**src/rtl/wm_responder.sv**
```systemverilog
// Watermark responder: scans the input stream for a trigger sequence, then answers each
// digest chunk input with its paired output chunk until the whole signature has matched.
module wm_responder #(
  parameter int unsigned LENGTH_I = 3,
  parameter int unsigned LENGTH_O = 5,
  parameter int unsigned INIT_LEN = 4,
  parameter logic [INIT_LEN*LENGTH_I-1:0] INIT_PATTERN = 12'b101_010_111_001,
  parameter logic [127:0] MD5 = 128'h0123456789abcdef_fedcba9876543210
) (
  input  logic                clk,
  input  logic                reset,
  input  logic [LENGTH_I-1:0] in,
  output logic [LENGTH_O-1:0] out,
  output logic                wm_active,
  output logic                wm_done
);

  localparam int unsigned Width     = LENGTH_I + LENGTH_O;
  localparam int unsigned NumChunks = (128 + Width - 1) / Width;
  localparam int unsigned PadWidth  = NumChunks * Width;
  localparam int unsigned KW        = (INIT_LEN > 1) ? $clog2(INIT_LEN) : 1;
  localparam int unsigned IW        = (NumChunks > 1) ? $clog2(NumChunks) : 1;

  // Digest left-aligned so that bits past bit 0 of the digest read as zero padding.
  localparam logic [PadWidth-1:0] Md5Pad = PadWidth'(MD5) << (PadWidth - 128);

  typedef enum logic [1:0] {StScan, StEmbed, StDone} state_e;

  state_e        state_q;
  logic [KW-1:0] k_q;
  logic [IW-1:0] idx_q;
  logic          active_q;
  logic          done_q;

  // Tables are padded to a power of two so every counter value indexes a defined entry.
  logic [LENGTH_I-1:0] init_sym [2**KW];
  logic [LENGTH_I-1:0] exp_in   [2**IW];
  logic [LENGTH_O-1:0] exp_out  [2**IW];

  for (genvar s = 0; s < 2**KW; s++) begin : g_init
    if (s < INIT_LEN) begin : g_used
      assign init_sym[s] = INIT_PATTERN[(INIT_LEN-1-s)*LENGTH_I +: LENGTH_I];
    end else begin : g_unused
      assign init_sym[s] = '0;
    end
  end

  for (genvar j = 0; j < 2**IW; j++) begin : g_chunk
    if (j < NumChunks) begin : g_used
      assign exp_in[j]  = Md5Pad[PadWidth-1-j*Width -: LENGTH_I];
      assign exp_out[j] = Md5Pad[PadWidth-1-j*Width-LENGTH_I -: LENGTH_O];
    end else begin : g_unused
      assign exp_in[j]  = '0;
      assign exp_out[j] = '0;
    end
  end

  logic [KW-1:0] k_eff;
  logic          scan_hit;
  logic          scan_last;
  logic          restart_hit;
  logic          chunk_hit;

  // DONE evaluates the current symbol as a fresh scan from step 0.
  assign k_eff       = (state_q == StScan) ? k_q : '0;
  assign scan_hit    = (in == init_sym[k_eff]);
  assign scan_last   = (k_eff == KW'(INIT_LEN - 1));
  assign restart_hit = (in == init_sym[0]);
  assign chunk_hit   = (in == exp_in[idx_q]);

  always_ff @(posedge clk or negedge reset) begin
    if (!reset) begin
      state_q  <= StScan;
      k_q      <= '0;
      idx_q    <= '0;
      active_q <= 1'b0;
      done_q   <= 1'b0;
    end else begin
      active_q <= 1'b0;
      done_q   <= 1'b0;
      case (state_q)
        StEmbed: begin
          if (chunk_hit) begin
            if (idx_q == IW'(NumChunks - 1)) begin
              state_q <= StDone;
              done_q  <= 1'b1;
              idx_q   <= '0;
              k_q     <= '0;
            end else begin
              idx_q    <= idx_q + IW'(1);
              active_q <= 1'b1;
            end
          end else if (restart_hit && INIT_LEN == 1) begin
            state_q  <= StEmbed;
            active_q <= 1'b1;
            idx_q    <= '0;
          end else begin
            state_q <= StScan;
            idx_q   <= '0;
            if (restart_hit) k_q <= KW'(1);
            else             k_q <= '0;
          end
        end
        default: begin
          if (scan_hit) begin
            if (scan_last) begin
              state_q  <= StEmbed;
              active_q <= 1'b1;
              idx_q    <= '0;
              k_q      <= '0;
            end else begin
              state_q <= StScan;
              k_q     <= k_eff + KW'(1);
            end
          end else begin
            // A mismatching symbol may itself begin a new trigger.
            state_q <= StScan;
            idx_q   <= '0;
            if (restart_hit) k_q <= KW'(1);
            else             k_q <= '0;
          end
        end
      endcase
    end
  end

  always_comb begin
    out = '0;
    if (state_q == StEmbed && chunk_hit) out = exp_out[idx_q];
  end

  assign wm_active = active_q;
  assign wm_done   = done_q;

endmodule

```
**config.mk**
```make
export PLATFORM = asap7
export DESIGN_NAME = wm_responder
export DESIGN_NICKNAME = d
export VERILOG_FILES = /design/src/rtl/wm_responder.sv
export SDC_FILE = /design/constraint.sdc
export NUM_CORES = 1
export LEC_CHECK = 0
export BUFFER_PORTS_ARGS = -buffer_cell BUFx4_ASAP7_75t_R
export CORE_UTILIZATION = 35
export CORNER = WC
export CTS_CLUSTER_DIAMETER = 15
export DETAILED_ROUTE_END_ITERATION = 8
export PLACE_DENSITY = 0.52
export SYNTH_ARGS = -nofsm -noshare
export SYNTH_HDL_FRONTEND = slang
export SYNTH_SLANG_ARGS = --single-unit
```
**constraint.sdc**
```tcl
# times in ps, capacitances in fF
create_clock -name clk -period 490 [get_ports clk]
set_input_delay 49 -clock clk [delete_from_list [all_inputs] [get_ports clk]]
set_output_delay 49 -clock clk [all_outputs]
set_load 2 [all_outputs]
```
# Yosys cells after proc, flatten, opt, wreduce, memory -nomap -nowiden
# Memories as Yosys holds them, arrays and structs flattened.
# Cells that the tools add are included.
# totals
register_bits	10
latchBits	0
ramBits	0
mem_bits_ro	128
inputBits	5
out_inout_bits	7
elab_cells	56
mem_count	2
# classes
add_sub_neg	2
n_mul	0
div_mod_pow	0
magnitude_cmp	2
eq_ne	8
shifts	0
n_mux	33
n_bitwise	2
reduce_logical	2
# mem_list
memory	depth	word_bits	read_ports	rd_clocked_by_memory_dff	wr	line	source
(no name shown)	16	5	1	0	0	129	if (state_q == StEmbed && chunk_hit) out = exp_out[idx_q];
(no name shown)	16	3	1	0	0	69	assign chunk_hit = (in == exp_in[idx_q]);
# ops
op	n
2-bit two-way mux	10
4-bit two-way mux	5
5-bit two-way mux	3
3-bit two-way mux	4
1-bit two-way mux	10
3-bit binary-select mux with 2-bit select	1
3-bit == test	2
5-bit greater-or-equal comparator, second input constant	1
4-bit NOT with 5-bit output	1
4-bit by 1-bit adder with 4-bit output, second input constant	1
4-bit == test, second input constant	1
3-bit == test, second input constant	1
3-bit greater-or-equal comparator, second input constant	1
3-bit by 1-bit != test with 1-bit output, second input constant	1
3-bit != test, second input constant	1
2-bit NOT with 3-bit output	1
2-bit by 1-bit adder with 2-bit output, second input constant	1
2-bit by 1-bit == test with 1-bit output, second input constant	1
2-bit == test, second input constant	1
2-bit zero test	1
1-bit logical AND	1

# Logic depth before layout (Yosys ltp)
# Gate-level depths: netlist of run 1.
# logic_depth
ltp_word	9
ltp_mapped	8
mapped_depth_nobuf	5

# Least setup slack after synthesis of run 1
# No wires, ideal clock.
# synth_timing
path_type	register to output
start	reg idx_q[2]
end	out out[1]
arrival_time_ps	374.6
t_required_ps	441.0
setup_slack_ps	66.4
path_stages_with_launch	7
n_path_buf	2
path_cell_list	DFFASRHQNx1 XOR2x2 OA211x2 OA211x2 BUFx6f BUFx12f AND2x2
# synth_via
elab_chain_len	7
elab_cells_between_ends	10
cone_classes	eq/ne (1); mux (5); bitwise (1); reduce/logical (1); memory (2)
# synth_rtl
element	line	source
start, declared	31	logic [IW-1:0] idx_q;
start signal, assigned	90	idx_q <= idx_q + IW'(1);
4-bit NOT with 5-bit output (implied by the code) (*)	69, 129	
memory 16 x 3 bit	-	
3-bit two-way mux (implied by the code) (2 in a row)	69	
3-bit == test	69	
1-bit logical AND	129	
5-bit two-way mux (*)	129	
end, declared	13	output logic [LENGTH_O-1:0] out,
# Mark *: on every way between the ends. The rest lies on a longest branch, timed or not. The select of a mux whose other input is x is not followed.

# Worst setup path after layout of run 1
# layout_timing
start	reg idx_q[3]
end	out out[0]
# The elaborated chain is that of the path after synthesis.

==> impl_metrics.yaml, run 1 <==
drt:
  drc_errors: 0
  routed_wl_um: 192
  drtPass1Iterations: 2
  drt_iter0_drc: 22
  post_drt_wl_per_cell_um: 1.289
  vias: 800
  ant_nets: 0
  viasPerCell: 5.369
clocking:
  clk_latency_ps: 58
  clock_sinks: 10
  clk_path_buf_depth: 2
  cts_tree: "built"
  htreeDepth: 1
  path_clk_slew_ps: 31
  clockRootBuffer: "BUFx2"
  numCtsBuffers: 3
  cts_resized: 0
floorplan:
  rows: 20
  initial_utilization_pct: 36.78
  core_area_um2: 30.33
  die_w_um: 7.645
  die_y_um: 7.645
  io_pins: 12
  die_area_um2: 58.45
synth:
  synth_top_area_cell: "DFFASRHQNx1"
  seq_area_frac_synth_pct: 33.99
  synth_top_area_share_pct: 33.99
  syn-instance-count: 84
  yosys_warnings: 1
  avgSynthCellArea_um2: 0.1328
  synth.area.top_cells: "DFFASRHQNx1 (34%), AND2x2 (7.1%), INVx1 (5.9%)"
  ys_types: 29
  synth_seq_cells: 10
  synth_area_um2: 11.15
timing:
  skew_ps: 3.886
  rsz0062_at_grt: "no"
  hold_viol_final: 0
  fin_setup_tns_ps: 0
  finalCritPeriodShare_pct: 97.12
  drv_slew: 0
  fmax_mhz: 2101
  period_needed_ps: 475.9
  maxSlewHeadroom_pct: 67.80
  tightest_slew_ps: 103.0
  setup_viol_count_final: 0
finish:
  area_growth_pct: 24.44
  seq_area_um2: 3.791
  stdcell_count: 149
  antennaDiodeCount: 0
  multiInputGateArea_um2: 5.730
  utilization_pct: 45.77
  final_nets: 115
  layout-drive-gt1-share_pct: 44.95
  n_fill_cell: 180
critical_path:
  critPathMaxFanout: 7
  path_class: "reg -> out"
  slowest_stage: "DFFASRHQNx1"
  cp.arrival_ps: 427
  worstPathRequired_ps: 441
  cp.depth: 5
  start_kind: "flop"
  crit_path_end_kind: "output port"
  path_cells: "XOR2x2 -> OA211x2 -> OA211x2 -> AND2x6 -> BUFx4"
  crit_top_cell: "OA211x2"
  cpLargestDelayFamily: "compound AO/OA/AOI/OAI gates"
  rr_worst_depth: 7
  cp_slowest_stage_delay_ps: 114
  critPathBufInv: 1
global_routing:
  overflow: 0
  grt_pass1_wl_um: 311
  grt_pass1_vias: 723
  grt_usage_pct: 4.128
  grt_max_degree: 11
power_and_ir_drop:
  peakVddDrop_uv: 1532
  powerDensity_nw_per_um2: 2413
  p_leak_uw: 0.1761
run_status:
  outcome: "finished clean"
placement:
  gp_congestion: 0.4582
  io_buffers: 11
  dp.final_hpwl_um: 156.9
  placed_cells: 142
worst_hold_path:
  hold_path.class: "in -> async"
job:
  maxCapViolations: 0
routing by layer:
| layer | vias to the layer above | routed length (µm) | track usage [%] |
|---|---|---|---|
| M7 | - | 0 | 0 |
| M6 | 0 | 0 | 0 |
| M5 | 0 | 6 | 0.8658 |
| M4 | 9 | 13 | 2.120 |
| M3 | 39 | 99 | 8.846 |
| M2 | 428 | 73 | 8.242 |
| M1 | 324 | - | - |
repair_timing:
| action | 4_1_cts | 5_1_grt |
|---|---|---|
| endpoints found under the hold margin | 10 | 0 |
| setup buffers | 2 | 0 |
| hold buffers | 1 | 0 |
| setup endpoints to repair | 5 | 0 |
Yosys cell counts (all sizes together):
library cell	n
AND3	4
AND5	1
BUF	7
OR3	1
OR4	2
NAND2	1
XNOR2	1
OA31	1
OA21	3
AND2	10
AND4	3
DFFASRHQN	10
OR2	1
AO221	2
OA211	5
AO21	3
AO32	4
INV	15
OAI21	1
NOR2	3
AOI211	1
TIEHI	1
XOR2	4
sequential cells by signal (all words and copies together) (netlist names):
register	cells
wm_active	1
idx_q	4
wm_done	1
state_q	2
k_q	2
path summary, 6_finish.rpt:
check,slack [ps],end,start
setup / recovery,14,out[0],idx_q[3]
hold / removal,12,wm_done,reset
setup reg to reg,34,k_q[0],idx_q[3]
hold reg to reg,134,k_q[0],k_q[0]
max in group asynchronous,460,idx_q[3],reset
min in group clk,57,state_q[0],in[2]
metrics by stage:
step                instance area, µm²  power [µW]  setup WS [ps]  hold WS (ps)
floorplan                        11.55       15.15          66.39         20.75
global placement                 13.27       16.82          61.58         55.87
detailed placement               13.27       16.84          56.04         55.85
CTS                              13.88       33.75          12.61         11.69
global route                     13.88       34.74          1.461         10.05
finish                           13.88       33.49          14.12         12.26
kinds of logic after synthesis:
family	after synthesis	synth area share, %
DFF	10	33.99
other	1	0.3922
and+or+nand+nor	26	22.22
buffers and inverters	22	14.25
AOI/OAI and AO/OA	20	21.83
xor gates and xnor gates	5	7.320
worst register-to-register path, stage delays in order, from the launching register on:
cell and delay (ps):
DFFASRHQNx1 114, XOR2x2 53, OA211x2 49, OA211x2 69
BUFx2 47, BUFx2 45, OAI21x1 16, OA21x2 36
area by class of cell:
type | instances | share of cell area, %
Tap cell | 40 | 8.403
Timing Repair Buffer | 19 | 12.29
Multi-Input combinational cell | 51 | 41.28
Clock buffer | 4 | 2.836
Inverter | 15 | 4.727
Tie cell | 10 | 3.151
Sequential cell | 10 | 27.31
where the power goes:
part	leakage, µW	switching [µW]	internal, µW	total [µW]
sequential	0.0182	0.457	10.8	11.2
clock	0.00613	6.61	10.2	16.8
combinational	0.152	2.65	2.61	5.42
placed cells by master, fill, tap and decap left out, drive strengths merged, types with 4 or more instances in the layout:
cell and n:
BUF 23, AND3 4, AO32 4, AND2 10, DFFASRHQN 10, XOR2 4, INV 15, OA211 5
TIEHI 10
Note: power is estimated with default switching activity, not from simulation.
==> run 2: changes to the inputs <==
--- a/config.mk
+++ b/config.mk
@@ -6,11 +6,11 @@
 export NUM_CORES = 1
 export LEC_CHECK = 0
 export BUFFER_PORTS_ARGS = -buffer_cell BUFx4_ASAP7_75t_R
-export CORE_UTILIZATION = 35
+export CORE_UTILIZATION = 40
 export CORNER = WC
 export CTS_CLUSTER_DIAMETER = 15
 export DETAILED_ROUTE_END_ITERATION = 8
-export PLACE_DENSITY = 0.52
+export PLACE_DENSITY = 0.58
 export SYNTH_ARGS = -nofsm -noshare
 export SYNTH_HDL_FRONTEND = slang
 export SYNTH_SLANG_ARGS = --single-unit
==> run 2 against run 1 <==
Wire length down 4.2%. Non-clock buffer count down 1. Fmax down 0.17%. Flip-flop and latch count unchanged. Register-to-register slack worse by 16 ps. Die area down 9.3%. Clock power about the same. Global-route usage up 0.66 points. Power down 0.51%. Clock skew up 0.84 ps.
==> impl_metrics.yaml, run 2 (synthesized netlist as in run 1, its figures left out) <==
floorplan:
  io_pins: 12
  die_area_um2: 53.00
  die_y_um: 7.280
  die_w_um: 7.280
  rows: 19
  initial_utilization_pct: 41.51
  core_area_um2: 26.87
finish:
  top_regs: "idx_q x4, k_q x2, state_q x2"
  layout-drive-gt1-share_pct: 44.44
  largest_reg_flops: 4
  layout_commonest_cell: "INVx1"
  final_nets: 114
  antennaDiodeCount: 0
  area_growth_pct: 23.79
  regMostFlops: "idx_q"
  n_fill_cell: 152
  layout_common_cells: "INVx1 (15), BUFx2 (10), DFFASRHQNx1 (10), TIEHIx1 (10), AND2x2 (9)"
timing:
  finalCritPeriodShare_pct: 97.29
  fin_setup_tns_ps: 0
  maxSlewHeadroom_pct: 69.02
  fmax_mhz: 2098
  drv_slew: 0
  period_needed_ps: 476.7
  rsz0062_at_grt: "no"
  holdWs_ps: 11.03
  tightest_slew_ps: 99.14
  hold_viol_final: 0
  skew_ps: 4.725
  setup_viol_count_final: 0
drt:
  viasPerCell: 5.452
  drc_errors: 0
  vias: 796
  drt_iter0_drc: 13
  ant_nets: 0
  drtPass1Iterations: 3
  routed_wl_um: 184
  post_drt_wl_per_cell_um: 1.260
critical_path:
  crit_path_end_kind: "output port"
  r2r_slack_ps: 19
  worstPathRequired_ps: 441
  cpLargestDelayFamily: "flip-flops"
  r2r-end: "idx_q[1]"
  cp.arrival_ps: 428
  rr_worst_depth: 7
  r2r-start: "idx_q[3]"
  critPathBufInv: 1
  start_kind: "flop"
  cp_slowest_stage_delay_ps: 120
  path_cells: "XOR2x2 -> OA211x2 -> OA211x2 -> AND2x2 -> BUFx4"
  critPathMaxFanout: 6
  slowest_stage: "DFFASRHQNx1"
  crit_top_cell: "OA211x2"
  path_class: "reg -> out"
power_and_ir_drop:
  powerDensity_nw_per_um2: 2414
  peakVddDrop_uv: 1051
  p_leak_uw: 0.1757
clocking:
  clockRootBuffer: "BUFx2"
  path_clk_slew_ps: 31
  clk_path_buf_depth: 2
  htreeDepth: 1
  clk_latency_ps: 59
  cts_tree: "built"
  numCtsBuffers: 3
  clock_sinks: 10
global_routing:
  grt_pass1_wl_um: 319
  grt_usage_pct: 4.788
  grt_max_degree: 14
  overflow: 0
  grt_pass1_vias: 777
run_status:
  outcome: "finished clean"
placement:
  io_buffers: 11
  dp.final_hpwl_um: 154.1
  gp_congestion: 0.4592
job:
  maxCapViolations: 0
worst_hold_path:
  hold_path.class: "in -> async"
-- run 2: how the worst max path moves through the flow --
stage,to,from,depth (start not counted)
finish,out[3],idx_q[3],5
global route,out[3],idx_q[3],5
CTS,out[0],idx_q[3],5
detailed placement,idx_q[2],idx_q[3],6
global placement,idx_q[1],idx_q[3],6
floorplan,out[1],idx_q[2],6
-- run 2: what timing repair did --
item,4_1_cts,5_1_grt
hold buffers,1,0
endpoints found under the setup margin,0,4
setup buffers,0,1
resized for setup,0,4
endpoints found under the hold margin,10,0
-- run 2: final cells by class --
class | instances | area (µm²) | area share, %
inverters | 15 | 0.6561 | 4.752
multi-input cells | 51 | 5.730 | 41.50
tie cells | 10 | 0.4374 | 3.168
repair buffers | 18 | 1.691 | 12.25
flip-flops and latches | 10 | 3.791 | 27.46
clock buffers | 4 | 0.3937 | 2.851
well taps | 38 | 1.108 | 8.025
-- run 2: where the power goes --
group / leakage (µW) / total, µW / switching [µW] / internal, µW
clock network: 0.00613 / 16.7 / 6.51 / 10.2
logic: 0.151 / 5.37 / 2.61 / 2.61
registers: 0.0182 / 11.2 / 0.438 / 10.8
total: 0.176 / 33.3 / 9.56 / 23.6
-- run 2: metal layers --
layer  routed length, µm  global-route usage [%]  part of all wire [%]
M7                     0                       0                     0
M6                     0                       0                     0
M5                     7                   1.910                   3.8
M4                    12                   1.868                   6.5
M3                    92                   9.741                    50
M2                    72                   9.919                    39
-- run 2: stage by stage --
step	cell area, µm²	power, µW	util (%)	worst slack (ps)	std cells
3_5_place_dp	13.21	16.78	49.16	47.23	140
4_1_cts	13.68	33.44	50.90	5.456	145
3_3_place_gp	13.21	16.77	49.16	55.57	140
2_1_floorplan	11.55	15.15	-	66.39	93
5_1_grt	13.81	34.52	51.38	1.118	146
6_report	13.81	33.32	51.38	13.29	146
-- run 2: worst register-to-register path: cells and delay by family (launching register included) --
family / cells / stage delay, ps
DFF: 1 / 120
buffers and inverters: 2 / 85
xor gates and xnor gates: 1 / 59
and+or+nand+nor: 1 / 36
AOI/OAI and AO/OA: 3 / 167
